===== src/rtl/ysyx_22040365_ifu_pkg.sv =====
// Shared widths, reset vector and FSM encoding for the instruction fetch unit.
package ysyx_22040365_ifu_pkg;

  localparam int unsigned XLEN   = 64;
  localparam int unsigned INST_W = 32;

  localparam logic [XLEN-1:0] RESET_PC   = 64'h0000_0000_8000_0000;
  localparam logic [XLEN-1:0] ALIGN_MASK = ~64'h3;

  typedef enum logic [1:0] {
    IFU_IDLE = 2'd0,
    IFU_REQ  = 2'd1,
    IFU_WAIT = 2'd2,
    IFU_HOLD = 2'd3
  } ifu_state_t;

  // Sequential fetch address; wraps modulo 2^XLEN with no fault.
  function automatic logic [XLEN-1:0] next_seq_pc(input logic [XLEN-1:0] pc);
    return pc + 64'd4;
  endfunction

endpackage


===== src/rtl/ysyx_22040365_ifu_if.sv =====
// Redirect, instruction-memory and decode channels of the fetch unit.
interface ysyx_22040365_ifu_if;
  import ysyx_22040365_ifu_pkg::*;

  logic              redirect_valid;
  logic [XLEN-1:0]   redirect_pc;
  logic              imem_req_valid;
  logic              imem_req_ready;
  logic [XLEN-1:0]   imem_req_addr;
  logic              imem_resp_valid;
  logic [INST_W-1:0] imem_resp_data;
  logic              inst_valid;
  logic              inst_ready;
  logic [INST_W-1:0] inst;
  logic [XLEN-1:0]   inst_pc;

  modport master (
    input  redirect_valid, redirect_pc, imem_req_ready, imem_resp_valid,
           imem_resp_data, inst_ready,
    output imem_req_valid, imem_req_addr, inst_valid, inst, inst_pc
  );

  modport slave (
    output redirect_valid, redirect_pc, imem_req_ready, imem_resp_valid,
           imem_resp_data, inst_ready,
    input  imem_req_valid, imem_req_addr, inst_valid, inst, inst_pc
  );

endinterface


===== src/rtl/ysyx_22040365_ifu_pc_reg.sv =====
// Program counter: reset load, redirect (word aligned) over sequential +4.
module ysyx_22040365_pc_reg
  import ysyx_22040365_ifu_pkg::*;
(
  input  logic            clk,
  input  logic            rst,
  input  logic            redir_i,
  input  logic [XLEN-1:0] redir_pc_i,
  input  logic            inc_i,
  output logic [XLEN-1:0] pc_o
);

  logic [XLEN-1:0] pc_q;
  logic [XLEN-1:0] pc_d;

  always_comb begin
    pc_d = pc_q;
    if (redir_i) begin
      pc_d = redir_pc_i & ALIGN_MASK;
    end else if (inc_i) begin
      pc_d = next_seq_pc(pc_q);
    end
  end

  always_ff @(posedge clk) begin
    if (rst) begin
      pc_q <= RESET_PC;
    end else begin
      pc_q <= pc_d;
    end
  end

  assign pc_o = pc_q;

endmodule


===== src/rtl/ysyx_22040365_ifu.sv =====
// Instruction fetch unit: one outstanding imem read, buffered output to decode.
module ysyx_22040365_ifu
  import ysyx_22040365_ifu_pkg::*;
(
  input  logic               clk,
  input  logic               rst,
  ysyx_22040365_ifu_if.master bus
);

  ifu_state_t        state_q, state_d;
  logic              drop_q, drop_d;
  logic [INST_W-1:0] inst_q;
  logic [XLEN-1:0]   inst_pc_q;
  logic [XLEN-1:0]   pc;
  logic              capture;
  logic              pc_inc;

  ysyx_22040365_pc_reg u_pc_reg (
    .clk       (clk),
    .rst       (rst),
    .redir_i   (bus.redirect_valid),
    .redir_pc_i(bus.redirect_pc),
    .inc_i     (pc_inc),
    .pc_o      (pc)
  );

  always_comb begin
    state_d = state_q;
    drop_d  = drop_q;
    capture = 1'b0;
    pc_inc  = 1'b0;
    unique case (state_q)
      IFU_IDLE: state_d = IFU_REQ;
      IFU_REQ: begin
        if (bus.imem_req_ready) begin
          state_d = IFU_WAIT;
          // A redirect coinciding with acceptance makes that beat stale.
          drop_d  = bus.redirect_valid;
        end
      end
      IFU_WAIT: begin
        if (bus.imem_resp_valid) begin
          drop_d = 1'b0;
          if (drop_q || bus.redirect_valid) begin
            state_d = IFU_REQ;
          end else begin
            state_d = IFU_HOLD;
            capture = 1'b1;
            pc_inc  = 1'b1;
          end
        end else if (bus.redirect_valid) begin
          drop_d = 1'b1;
        end
      end
      IFU_HOLD: begin
        if (bus.redirect_valid || bus.inst_ready) begin
          state_d = IFU_REQ;
        end
      end
      default: state_d = IFU_IDLE;
    endcase
  end

  always_ff @(posedge clk) begin
    if (rst) begin
      state_q   <= IFU_IDLE;
      drop_q    <= 1'b0;
      inst_q    <= '0;
      inst_pc_q <= '0;
    end else begin
      state_q <= state_d;
      drop_q  <= drop_d;
      if (capture) begin
        inst_q    <= bus.imem_resp_data;
        inst_pc_q <= pc;
      end
    end
  end

  assign bus.imem_req_valid = (state_q == IFU_REQ);
  assign bus.imem_req_addr  = pc;
  assign bus.inst_valid     = (state_q == IFU_HOLD);
  assign bus.inst           = inst_q;
  assign bus.inst_pc        = inst_pc_q;

endmodule


===== src/flat_wrapper.sv =====
// flat-port wrapper written by rule: the top's interface ports become plain ports
module ysyx_22040365_ifu_flat import ysyx_22040365_ifu_pkg::*;
  (clk, rst, bus_redirect_valid, bus_redirect_pc, bus_imem_req_ready, bus_imem_resp_valid, bus_imem_resp_data, bus_inst_ready, bus_imem_req_valid, bus_imem_req_addr, bus_inst_valid, bus_inst, bus_inst_pc);
  ysyx_22040365_ifu_if bus_i ();
  input  logic clk;
  input  logic rst;
  input wire logic [$bits(bus_i.redirect_valid)-1:0] bus_redirect_valid;
  input wire logic [$bits(bus_i.redirect_pc)-1:0] bus_redirect_pc;
  input wire logic [$bits(bus_i.imem_req_ready)-1:0] bus_imem_req_ready;
  input wire logic [$bits(bus_i.imem_resp_valid)-1:0] bus_imem_resp_valid;
  input wire logic [$bits(bus_i.imem_resp_data)-1:0] bus_imem_resp_data;
  input wire logic [$bits(bus_i.inst_ready)-1:0] bus_inst_ready;
  output wire logic [$bits(bus_i.imem_req_valid)-1:0] bus_imem_req_valid;
  output wire logic [$bits(bus_i.imem_req_addr)-1:0] bus_imem_req_addr;
  output wire logic [$bits(bus_i.inst_valid)-1:0] bus_inst_valid;
  output wire logic [$bits(bus_i.inst)-1:0] bus_inst;
  output wire logic [$bits(bus_i.inst_pc)-1:0] bus_inst_pc;
  assign bus_i.redirect_valid = bus_redirect_valid;
  assign bus_i.redirect_pc = bus_redirect_pc;
  assign bus_i.imem_req_ready = bus_imem_req_ready;
  assign bus_i.imem_resp_valid = bus_imem_resp_valid;
  assign bus_i.imem_resp_data = bus_imem_resp_data;
  assign bus_i.inst_ready = bus_inst_ready;
  assign bus_imem_req_valid = bus_i.imem_req_valid;
  assign bus_imem_req_addr = bus_i.imem_req_addr;
  assign bus_inst_valid = bus_i.inst_valid;
  assign bus_inst = bus_i.inst;
  assign bus_inst_pc = bus_i.inst_pc;
  ysyx_22040365_ifu u_core (.clk(clk), .rst(rst), .bus(bus_i));
endmodule

===== config.mk =====
export PLATFORM = asap7
export DESIGN_NAME = ysyx_22040365_ifu_flat
export DESIGN_NICKNAME = d
export VERILOG_FILES = /design/src/rtl/ysyx_22040365_ifu_pkg.sv /design/src/rtl/ysyx_22040365_ifu_if.sv /design/src/rtl/ysyx_22040365_ifu_pc_reg.sv /design/src/rtl/ysyx_22040365_ifu.sv /design/src/flat_wrapper.sv
export SDC_FILE = /design/constraint.sdc
export NUM_CORES = 1
export LEC_CHECK = 0
export ABC_AREA = 1
export BUFFER_PORTS_ARGS = -buffer_cell BUFx2_ASAP7_75t_R
export CORE_MARGIN = 1
export CORE_UTILIZATION = 60
export CORNER = WC
export CTS_CLUSTER_DIAMETER = 10
export DETAILED_ROUTE_END_ITERATION = 10
export PLACE_DENSITY_LB_ADDON = 0.08
export SYNTH_ARGS = -nofsm -noshare
export SYNTH_HDL_FRONTEND = slang
export SYNTH_SLANG_ARGS = --single-unit

===== constraint.sdc =====
# times in ps, capacitances in fF
create_clock -name clk -period 710 [get_ports clk]
set_input_delay 71 -clock clk [delete_from_list [all_inputs] [get_ports clk]]
set_output_delay 71 -clock clk [all_outputs]
set_load 5 [all_outputs]

# After elaboration in Yosys (flattened, before gate mapping)

Index checks and enable logic that the tools add are counted.

Output and inout bits: 162
Bits in registers: 163
Input bits: 102

Equal/unequal tests: 7
Muxes and demuxes: 14
$add $sub $neg: 1
Reductions and logical operators: 8

Operators with widths:

| operator                                                        | number |
|---|---|
| 64-bit 2-to-1 mux                                               | 2 |
| 64-bit by 3-bit adder with 64-bit output, second input constant | 1 |
| 2-bit 2-to-1 mux                                                | 4 |
| 2-bit case mux with 4 select lines                              | 1 |
| 1-bit 2-to-1 mux                                                | 6 |
| 3-bit AND reduction                                             | 2 |
| 2-bit == test, second input constant                            | 2 |
| 2-bit != test, second input constant                            | 2 |
| 2-bit nonzero test                                              | 2 |
| 3-bit != test, second input constant                            | 1 |
| 2-bit by 1-bit == test with 1-bit output, second input constant | 1 |
| 2-bit zero test                                                 | 1 |
| 1-bit logical OR                                                | 2 |
| 2-bit by 1-bit != test with 1-bit output, second input constant | 1 |
| 1-bit case mux with 2 select lines                              | 1 |
| 2-bit OR reduction                                              | 1 |

# Logic depth before layout (Yosys ltp)

Gate-level depths: netlist of run 1.

Depth in word-level cells: 6
Mapped depth: 10
Mapped depth without buffers: 9

# Cells and area by module

From an unflattened synthesis of run 1, not the netlist that was laid out.

Cells, all modules: 1275
Area, all modules: 156.123 sq um

By module, submodules not included:

| module               | times used | area an instance (sq um) | cells an instance |
|---|---|---|---|
| ysyx_22040365_ifu    | 1          | 78.207                   | 568 |
| ysyx_22040365_pc_reg | 1          | 77.916                   | 707 |

# Least setup slack after synthesis of run 1

OpenSTA, ideal clock, no wires.

Path kind: reg2reg
From: reg u_core.state_q[0]
To: reg u_core.inst_pc_q[56] (netlist: u_core.bus.inst_pc[56])
Path slack: 309.0 ps
Stages on the path, launching flop included: 10
Data arrival time: 373.5 ps
Library setup time: 27.6 ps
Clock period less this slack: 401.0 ps
Required time: 682.4 ps
Cell sequence: DFFHQNx1 -> NAND2x1 -> NOR2x1 -> NAND2x2 -> NOR2x2 -> BUFx6f -> BUFx4f -> NAND2x1 -> OA211x2 -> BUFx2

Cells in the longest elaborated chain, start to end: 2

RTL lines:

| item                     | RTL line                | RTL |
|---|---|---|
| start: declaration       | ysyx_22040365_ifu.sv:10 | `ifu_state_t state_q, state_d;` |
| start signal: assignment | ysyx_22040365_ifu.sv:71 | `state_q <= state_d;` |
| 2-bit == test            | ysyx_22040365_ifu.sv:32 | `unique case (state_q)` |
| 1-bit 2-to-1 mux         | ysyx_22040365_ifu.sv:32 |  |
| end signal: assignment   | ysyx_22040365_ifu.sv:75 | `inst_pc_q <= pc;` |
| end: declaration         | ysyx_22040365_ifu.sv:13 | `logic [XLEN-1:0] inst_pc_q;` |

Every way passes these cells.
A chain may end at the register's enable or synchronous reset.

# Worst setup path in the final report of run 1

From: reg u_core.state_q[1]
To: reg u_core.u_pc_reg.pc_q[33] (netlist: u_core.u_pc_reg.pc_o[33])

Cells in the longest elaborated chain, start to end: 3

RTL lines:

| item                                | RTL line                       | RTL |
|---|---|---|
| 2-bit == test                       | ysyx_22040365_ifu.sv:32        |  |
| 1-bit 2-to-1 mux                    | ysyx_22040365_ifu.sv:32        |  |
| 2-bit nonzero test (no source line) | n/a                            |  |
| end signal: assignment              | ysyx_22040365_ifu_pc_reg.sv:29 | `pc_q <= pc_d;` |
| end: declaration                    | ysyx_22040365_ifu_pc_reg.sv:13 | `logic [XLEN-1:0] pc_q;` |

Every way passes these cells.

==> flow_metrics.py, run 1 <==
metrics = {
    "power": {
        "p_leak_nw": 2230,
        "ir_worst_vdd_mv": 1.627,
        "p_per_area_mw_per_mm2": 3273,
    },
    "run_status": {
        "status": "complete, no violations",
    },
    "finish": {
        "synthToLayoutAreaGrowth_pct": 22.93,
        "drive_gt1_share_pct": 43.77,
        "final-instance-count-excl-fill": 1668,
        "antennaDiodeCount": 0,
        "final_util_pct": 75.13,
        "nNetsFinal": 1645,
        "stdcell_area_sq_um": 173.6,
    },
    "placed_design": {
        "hpwlAfterDp_mm": 2.466,
        "port_buffers": 257,
        "gp_congestion": 0.6035,
        "placed_cells": 1517,
        "placedInstanceArea_sq_um": 158.2,
        "post-place-ws_ps": 149.7,
    },
    "sta": {
        "fin_crit_ps": 544.0,
        "finalCritPeriodShare_pct": 76.62,
        "rsz0062_at_grt": "false",
        "max_freq_ghz": 1.838,
        "final-hold-violation-count": 0,
        "relSlewSlack_pct": 6.221,
        "finalMaxSlewViolations": 0,
        "tns_ps": 0,
        "worst_slew_pin_slew_ps": 300.1,
        "fin_skew_ps": 9.720,
        "finalWorstSetupSlack_ps": 166.0,
        "setup_violations": 0,
    },
    "synth": {
        "synthCells": 1212,
        "synthArstFlopShare_pct": 0,
        "ys_warn_count": 1,
        "synth.distinct_cells": 31,
        "ys_ff_latch": 159,
        "avgSynthCellArea_sq_um": 0.1165,
        "syn_area_sq_um": 141.2,
        "synth_ff_type": "DFFHQNx1",
        "seq_area_frac_synth_pct": 32.83,
    },
    "critical_path": {
        "path_cells": "INVx2 > NAND2x1 > NOR2x1 > NAND2x2 > NOR2x2 > BUFx5 > NAND2x1 > INVx1 > AOI22x1 > AOI21x1",
        "cp_slowest_cell": "BUFx5",
        "startpoint": "u_core.state_q[1]",
        "r2r_slack_ps": 166,
        "crit_fanout": 99,
        "critPathMostFrequentCell": "NAND2x1",
        "r2r-start": "u_core.state_q[1]",
        "rr_worst_depth": 10,
        "critPathArrivalTime_ps": 639,
        "worstSetupPathType": "reg2reg",
        "cp-start-kind": "register",
        "crit_path_end_kind": "register",
        "rr_endpoint": "u_core.u_pc_reg.pc_o[33]",
        "slowest_delay_ps": 103,
        "required_ps": 806,
    },
    "drt": {
        "drt_pre_antenna_iters": 4,
        "via_per_inst": 6.794,
        "routedWlPerCell_um": 2.038,
        "detail_route.iter0.violations": 159,
        "drt_wl_total_mm": 3.399,
        "ant_nets": 0,
        "dr_total_vias": 11330,
        "route.detailed.drc": 0,
    },
    "die": {
        "rows": 56,
        "dieHeight_um": 17.34,
        "boundaryPins": 264,
        "die_x_um": 17.34,
        "initial_core_util_pct": 61.11,
        "die_area_sq_um": 300.7,
        "core_sq_um": 231.1,
    },
    "global_routing": {
        "grt.overflow.total": 0,
        "grt_max_degree": 100,
        "grt_usage_pct": 13.46,
        "grt_first_pass_wirelength_mm": 5.259,
        "grt_pass1_vias": 10630,
    },
    "cts": {
        "cts_resized": 0,
        "clk_latency_ps": 127,
        "htreeDepth": 4,
        "clk_pin_slew_worst_paths_ps": 27,
        "clockRootBuffer": "BUFx4",
        "cts_buffer_depth": 2,
        "cts_made_buffers": 17,
        "cts_tree": "built",
        "cts_sinks": 159,
        "cts_setup_buffers": 0,
    },
    "worst_hold_path": {
        "hp-start": "bus_redirect_pc[60]",
        "hold_end": "u_core.u_pc_reg.pc_o[60]",
        "hold_class": "in2reg",
        "whs_path_depth": 5,
    },
    "run": {
        "max_cap_violations": 0,
    },
}
where the power goes:
group	switching (W)	internal, W
logic	0.0000796	0.0000550
clock network	0.0000931	0.0000943
registers	0.0000122	0.000232
total	0.000185	0.000381
cells in the mapped netlist (2+ instances only):
library cell / count / area [sq um]
BUFx6f: 2 / 0.2916
XOR2x2: 4 / 0.6415
AOI22x1: 21 / 3.062
DFFHQNx1: 159 / 46.36
OA211x2: 18 / 2.100
OR2x2: 12 / 1.050
AO21x1: 11 / 0.9623
OAI21x1: 24 / 2.799
NAND2x2: 7 / 1.021
AND3x1: 4 / 0.3499
NOR2x2: 8 / 1.166
AOI21x1: 99 / 11.55
AND4x1: 2 / 0.2041
AO22x1: 2 / 0.2624
OA21x2: 116 / 11.84
INVx1: 201 / 8.792
BUFx4f: 5 / 0.5832
OR3x1: 16 / 1.400
BUFx2: 61 / 4.447
INVx2: 8 / 0.4666
NAND3x1: 6 / 0.9623
AOI211x1: 23 / 4.024
BUFx3: 11 / 0.9623
NAND2x1: 131 / 11.46
OAI22x1: 25 / 3.645
AND2x2: 86 / 7.523
NOR2x1: 146 / 12.77
worst max-delay path: cells and delay by family, from the launching register on:
family	cells	cell delay, ps
and+or+nand+nor	5	169
buffers and inverters	3	159
DFF	1	100
AOI/OAI and AO/OA	2	46
metal layers:
| metal | GRT usage (%) | up-vias | wire, um | share of wire (%) |
|---|---|---|---|---|
| M1 | - | 4480 | - | - |
| M2 | 32.26 | 5987 | 1300 | 38 |
| M3 | 26.27 | 716 | 1617 | 48 |
| M4 | 4.255 | 150 | 372 | 11 |
| M5 | 3.034 | 0 | 109 | 3.2 |
| M6 | 0 | 0 | 0 | 0 |
| M7 | 0 | - | 0 | 0 |
worst max path at each step:
stage / slack, ps / end / depth (start not counted)
2_1_floorplan: 309 / u_core.bus.inst_pc[56] / 9
3_3_place_gp: 149 / u_core.u_pc_reg.pc_o[33] / 9
3_5_place_dp: 150 / u_core.u_pc_reg.pc_o[33] / 9
4_1_cts: 174 / u_core.u_pc_reg.pc_o[33] / 10
5_1_grt: 144 / u_core.u_pc_reg.pc_o[33] / 10
6_report: 166 / u_core.u_pc_reg.pc_o[33] / 10
cells by family after synthesis:
family                    Yosys count  share of synthesized area [%]
and+or+nand+nor                   420                          27.03
AOI/OAI and AO/OA                 340                          28.64
buffers and inverters             288                          11.01
DFF                               159                          32.83
xor gates and xnor gates            4                         0.4543
other                               1                        0.03098
per-stage QoR:
stage,power (W),hold WS (ps)
3_3_place_gp,0.0003775,85.38
6_report,0.0005682,3.769
2_1_floorplan,0.0003500,80.58
5_1_grt,0.0005828,0.004330
3_5_place_dp,0.0003785,84.91
4_1_cts,0.0005663,0.1161
cell usage in the layout (no fill, tap or decap), drive strengths merged, types with 6 or more instances in the layout:
cell type and instances:
BUF 407, INV 214, DFFHQN 159, NOR2 154
NAND2 138, OA21 116, AOI21 99, AND2 86
OAI22 25, OAI21 24, AOI211 23, AOI22 21
OA211 18, OR3 16, OR2 12, AO21 11
CKINVDC 8, NAND3 6
layout make-up:
| type | count | area [sq um] |
|---|---|---|
| tap | 112 | 3.266 |
| inverter | 209 | 9.331 |
| clock buffer | 19 | 3.689 |
| clock inverter | 13 | 3.033 |
| sequential | 159 | 46.36 |
| timing repair buffer | 388 | 28.46 |
| fill | 1238 | 57.47 |
| multi-input combinational | 764 | 79.27 |
| tie | 4 | 0.1750 |
timing repair:
action / in CTS / in global routing
hold buffers: 84 / 35
setup endpoints to repair: 0 / 0
hold endpoints to repair: 79 / 35
state kept, by name, summed over array words and instances, names as in the netlist:
signal,cells
u_core.bus.inst,32
u_core.u_pc_reg.pc_o,62
u_core.bus.inst_pc,62
u_core.state_q,2
u_core.drop_q,1
Note: power is estimated with default switching activity, not from simulation.
==> inputs of run 2 (changes only) <==
Settings changed: CORE_UTILIZATION 60 to 50.
Clock period 710 ps to 500 ps, I/O delays scaled along.
==> flow_metrics.py, run 2 (synthesized netlist as in run 1, its figures left out) <==
metrics = {
    "cts": {
        "cts_buffer_depth": 2,
        "cts_made_buffers": 17,
        "clk_pin_slew_worst_paths_ps": 29,
        "cts_setup_buffers": 0,
        "cts_sinks": 159,
        "htreeDepth": 4,
        "clockRootBuffer": "BUFx4",
        "cts_tree": "built",
        "clk_latency_ps": 131,
    },
    "critical_path": {
        "required_ps": 599,
        "slowest_delay_ps": 97,
        "crit_fanout": 20,
        "critPathMostFrequentCell": "AOI21x1",
        "path_cells": "INVx2 > NAND2x1 > NOR2x1 > NAND2x2 > NOR2x2 > BUFx6f > BUFx5 > AND2x2 > AOI21x1 > AOI21x1",
        "cp-endpoint": "u_core.u_pc_reg.pc_o[58]",
        "r2r-start": "u_core.state_q[1]",
        "cp-start-kind": "register",
        "startpoint": "u_core.state_q[1]",
        "rr_worst_depth": 10,
        "worstSetupPathType": "reg2reg",
        "rr_endpoint": "u_core.u_pc_reg.pc_o[58]",
        "crit_path_end_kind": "register",
        "cp_slowest_cell": "DFFHQNx1",
        "critPathArrivalTime_ps": 554,
        "r2r_slack_ps": 45,
    },
    "power": {
        "combPwrFrac_pct": 24.1,
        "p_int_w": 0.0005602,
        "p_leak_nw": 2359,
        "ir_worst_vdd_mv": 1.839,
        "p_per_area_mw_per_mm2": 4636,
        "clkPwrFrac_pct": 34.8,
        "p_sw_w": 0.0002799,
        "pwr-share-seq_pct": 41.1,
        "power_w": 0.0008425,
        "switching_share_pct": 33.23,
    },
    "global_routing": {
        "grt_busiest_layer": "M2",
        "grtUsagem4_pct": 3.668,
        "m3_usage_pct": 24.26,
        "grt_first_pass_wirelength_mm": 5.513,
        "m2_usage_pct": 28.96,
        "grt_pass1_vias": 11040,
        "grt.overflow.total": 0,
        "grt_usage_pct": 12.37,
        "grt_max_degree": 45,
    },
    "drt": {
        "drt_wl_total_mm": 3.641,
        "drt-m2-wl_mm": 1.458,
        "detail_route.iter0.violations": 206,
        "ant_nets": 0,
        "wl_m3_mm": 1.694,
        "dr_total_vias": 11690,
        "route.m4.wl_um": 344,
        "routedWlPerCell_um": 2.061,
        "route.detailed.drc": 0,
        "via_per_inst": 6.615,
        "drt_pre_antenna_iters": 4,
    },
    "sta": {
        "relSlewSlack_pct": 17.57,
        "finalMaxSlewViolations": 0,
        "finalWorstSetupSlack_ps": 44.55,
        "fin_skew_ps": 12.17,
        "rsz0062_at_grt": "false",
        "max_freq_ghz": 2.196,
        "tns_ps": 0,
        "final-hold-violation-count": 0,
        "finalCritPeriodShare_pct": 91.09,
        "worst_slew_pin_slew_ps": 263.8,
        "fin_crit_ps": 455.5,
        "hold_slack_ps": 4.125,
        "setup_violations": 0,
    },
    "die": {
        "die_area_sq_um": 353.6,
        "core_sq_um": 275.7,
        "boundaryPins": 264,
        "die_x_um": 18.81,
        "dieHeight_um": 18.81,
        "rows": 61,
        "initial_core_util_pct": 51.22,
    },
    "finish": {
        "synthToLayoutAreaGrowth_pct": 28.69,
        "fillers": 1519,
        "final_common_cell": "BUFx2",
        "drive_gt1_share_pct": 46.81,
        "stdcell_area_sq_um": 181.7,
        "antennaDiodeCount": 0,
        "layout.cells.most_common_list": "BUFx2 (461), INVx1 (200), DFFHQNx1 (159), NOR2x1 (146), NAND2x1 (131)",
        "nNetsFinal": 1734,
    },
    "placed_design": {
        "hpwlAfterDp_mm": 2.696,
        "port_buffers": 257,
        "placedInstanceArea_sq_um": 160.1,
        "gp_congestion": 0.5802,
        "post-place-ws_ps": 53.28,
    },
    "worst_hold_path": {
        "hold_class": "in2reg",
    },
    "run": {
        "max_cap_violations": 0,
    },
    "run_status": {
        "status": "complete, no violations",
    },
}
-- run 2: cell types whose count changed in the layout (fill, tap and decap cells not counted), moves of 3 or more --
cell / change
CKINVDCx5p33: -4
BUFx6f: +3
BUFx3: +5
BUFx2: +77
BUFx5: +4
-- run 2: how the worst min path moves through the flow --
stage	start	to	slack [ps]	depth (start not counted)
CTS	bus_redirect_pc[40]	u_core.u_pc_reg.pc_o[40]	0.02	6
floorplan	bus_redirect_pc[28]	u_core.u_pc_reg.pc_o[28]	60	2
global route	bus_redirect_pc[19]	u_core.u_pc_reg.pc_o[19]	0.08	5
finish	bus_redirect_pc[30]	u_core.u_pc_reg.pc_o[30]	4	6
detailed placement	u_core.bus.inst_pc[34]	u_core.bus.inst_pc[34]	85	1
global placement	u_core.bus.inst_pc[34]	u_core.bus.inst_pc[34]	85	1
-- run 2: power groups by stage --
stage	Combinational, W	Sequential (W)	Clock (W)
6_report	0.000203	0.000346	0.000293
2_1_floorplan	0.000142	0.000354	0
4_1_cts	0.000200	0.000346	0.000295
3_3_place_gp	0.000182	0.000357	0
3_5_place_dp	0.000183	0.000357	0
5_1_grt	0.000212	0.000347	0.000305
-- run 2: layer usage --
layer	part of all wire, %	vias up
M1	-	4658
M2	40	6212
M3	47	662
M4	9.4	157
M5	4.0	0
M6	0	0
M7	0	-
-- run 2: what timing repair did --
action,CTS,global route
endpoints found under the hold margin,97,36
hold buffers,157,36
gates resized for setup,0,0
-- run 2: critical path: cells and delay by family, from the launching register on --
family / cells / cell delay, ps
flip-flops: 1 / 97
AND/OR/NAND/NOR: 5 / 153
AO/OA/AOI/OAI: 2 / 37
buffers and inverters: 3 / 130
-- run 2: final cells by class --
cell class / count / area (sq um) / area share (%)
well taps: 122 / 3.558 / 1.958
inverters: 209 / 9.346 / 5.143
multi-input cells: 764 / 79.27 / 43.62
tie cells: 4 / 0.1750 / 0.09628
clock inverters: 14 / 3.791 / 2.086
repair buffers: 477 / 35.41 / 19.49
flip-flops and latches: 159 / 46.36 / 25.51
clock buffers: 18 / 3.805 / 2.094
-- run 2: stage by stage --
| step | cells | utilization, % |
|---|---|---|
| after floorplan | 1215 | - |
| after global placement | 1542 | 58.05 |
| after detailed placement | 1542 | 58.05 |
| after global routing | 1767 | 65.91 |
| after CTS | 1731 | 64.96 |
| final | 1767 | 65.91 |
==> inputs of run 3 (changes only) <==
Settings changed: CORE_UTILIZATION 50 to 55.
Clock period 500 ps to 480 ps, I/O delays scaled along.
==> flow_metrics.py, run 3 (synthesized netlist as in run 1, its figures left out) <==
metrics = {
    "sta": {
        "setup_violations": 0,
        "rsz0062_at_grt": "true",
        "fin_crit_ps": 471.0,
        "final-hold-violation-count": 0,
        "relSlewSlack_pct": 30.61,
        "finalMaxSlewViolations": 0,
        "hold_slack_ps": 3.332,
        "max_freq_ghz": 2.123,
        "finalCritPeriodShare_pct": 98.12,
        "finalWorstSetupSlack_ps": 9.043,
        "fin_skew_ps": 10.43,
        "worst_slew_pin_slew_ps": 222.0,
    },
    "global_routing": {
        "grt_first_pass_wirelength_mm": 5.521,
        "grt_pass1_vias": 11260,
        "grt.overflow.total": 0,
        "grt_max_degree": 61,
        "grt_usage_pct": 13.14,
    },
    "drt": {
        "drt_wl_total_mm": 3.522,
        "dr_total_vias": 11710,
        "via_per_inst": 6.661,
        "detail_route.iter0.violations": 208,
        "ant_nets": 0,
        "routedWlPerCell_um": 2.003,
        "drt_pre_antenna_iters": 4,
        "route.detailed.drc": 0,
    },
    "finish": {
        "fillers": 1400,
        "final_util_pct": 71.32,
        "drive_gt1_share_pct": 46.65,
        "nNetsFinal": 1729,
        "stdcell_area_sq_um": 181.6,
        "final-instance-count-excl-fill": 1758,
        "antennaDiodeCount": 0,
        "final_common_cell": "BUFx2",
        "multi_input_area_sq_um": 79.27,
        "synthToLayoutAreaGrowth_pct": 28.60,
        "ff_latch_area_sq_um": 46.36,
        "layout.cells.most_common_list": "BUFx2 (453), INVx1 (200), DFFHQNx1 (159), NOR2x1 (146), NAND2x1 (131)",
    },
    "die": {
        "boundaryPins": 264,
        "die_area_sq_um": 324.8,
        "die_x_um": 18.02,
        "rows": 59,
        "core_sq_um": 254.6,
        "dieHeight_um": 18.02,
        "initial_core_util_pct": 55.46,
    },
    "critical_path": {
        "critPathMostFrequentCell": "AOI21x1",
        "slowest_delay_ps": 98,
        "required_ps": 577,
        "worstSetupPathType": "reg2reg",
        "critPathArrivalTime_ps": 568,
        "crit_path_end_kind": "register",
        "timing.critical_path.max_delay_family": "simple AND/OR/NAND/NOR gates",
        "path_cells": "INVx2 > NAND2x1 > NOR2x1 > NAND2x2 > NOR2x2 > BUFx8 > AND2x2 > AOI21x1 > AOI21x1",
        "cp-start-kind": "register",
        "crit_fanout": 53,
        "crit_buf_inv": 2,
        "cp_slowest_cell": "DFFHQNx1",
    },
    "cts": {
        "clk_pin_slew_worst_paths_ps": 28,
        "htreeDepth": 4,
        "clk_latency_ps": 130,
        "cts_buffer_depth": 2,
        "cts_tree": "built",
        "clockRootBuffer": "BUFx4",
        "cts_made_buffers": 17,
        "cts_sinks": 159,
    },
    "worst_hold_path": {
        "hold_class": "in2reg",
    },
    "placed_design": {
        "placedInstanceArea_sq_um": 159.9,
        "placed_cells": 1533,
        "post-place-ws_ps": 33.58,
        "port_buffers": 257,
        "hpwlAfterDp_mm": 2.591,
        "gp_congestion": 0.5857,
    },
    "power": {
        "p_leak_nw": 2381,
        "p_per_area_mw_per_mm2": 4845,
        "ir_worst_vdd_mv": 2.641,
    },
    "run": {
        "max_cap_violations": 0,
    },
    "run_status": {
        "status": "complete, no violations",
    },
}
==> run 3: metrics by stage <==
stage	power [W]	TNS, ps
after floorplan	0.0005169	0
after global placement	0.0005606	0
after detailed placement	0.0005617	0
after CTS	0.0008796	0
after global routing	0.0009009	-13.83
final	0.0008798	0
==> run 3: worst register-to-register path, stage by stage (launching register included) <==
cell and delay, ps:
DFFHQNx1 98, INVx2 25, NAND2x1 21, NOR2x1 32, NAND2x2 25, NOR2x2 41
BUFx8 72, AND2x2 87, AOI21x1 19, AOI21x1 19
==> run 3: layout make-up <==
| type | instances | area share, % |
|---|---|---|
| well taps | 118 | 1.895 |
| inverters | 209 | 5.155 |
| flip-flops and latches | 159 | 25.53 |
| tie cells | 4 | 0.09635 |
| clock inverters | 13 | 1.991 |
| multi-input cells | 764 | 43.65 |
| clock buffers | 19 | 2.160 |
| repair buffers | 472 | 19.52 |
==> run 3: worst paths after layout <==
check / depth (start not counted) / to / slack, ps / from
worst max-delay path: 9 / u_core.u_pc_reg.pc_o[53] / 9 / u_core.state_q[1]
worst min-delay path: 6 / u_core.u_pc_reg.pc_o[55] / 3 / bus_redirect_pc[55]
worst min register to register: 1 / u_core.bus.inst_pc[35] / 85 / u_core.bus.inst_pc[35]
worst max register to register: 9 / u_core.u_pc_reg.pc_o[53] / 9 / u_core.state_q[1]
==> run 3: report_power, final <==
group	internal (W)	switching, W
combinational	0.0000891	0.000121
sequential	0.000343	0.0000179
clock	0.000155	0.000152
total	0.000586	0.000291
==> run 3: layer usage <==
metal	vias up	GRT usage, %	wire, um
M1	4648	-	-
M2	6195	30.22	1359
M3	714	26.68	1699
M4	153	3.469	333
M5	0	3.700	129
M6	0	0	0
M7	-	0	0
==> run 3: what timing repair did <==
| action | 4_1_cts | 5_1_grt |
|---|---|---|
| setup buffers | 0 | 0 |
| setup endpoints to repair | 0 | 8 |
| resized for setup | 0 | 3 |
| hold buffers | 185 | 8 |
| endpoints found under the hold margin | 96 | 8 |
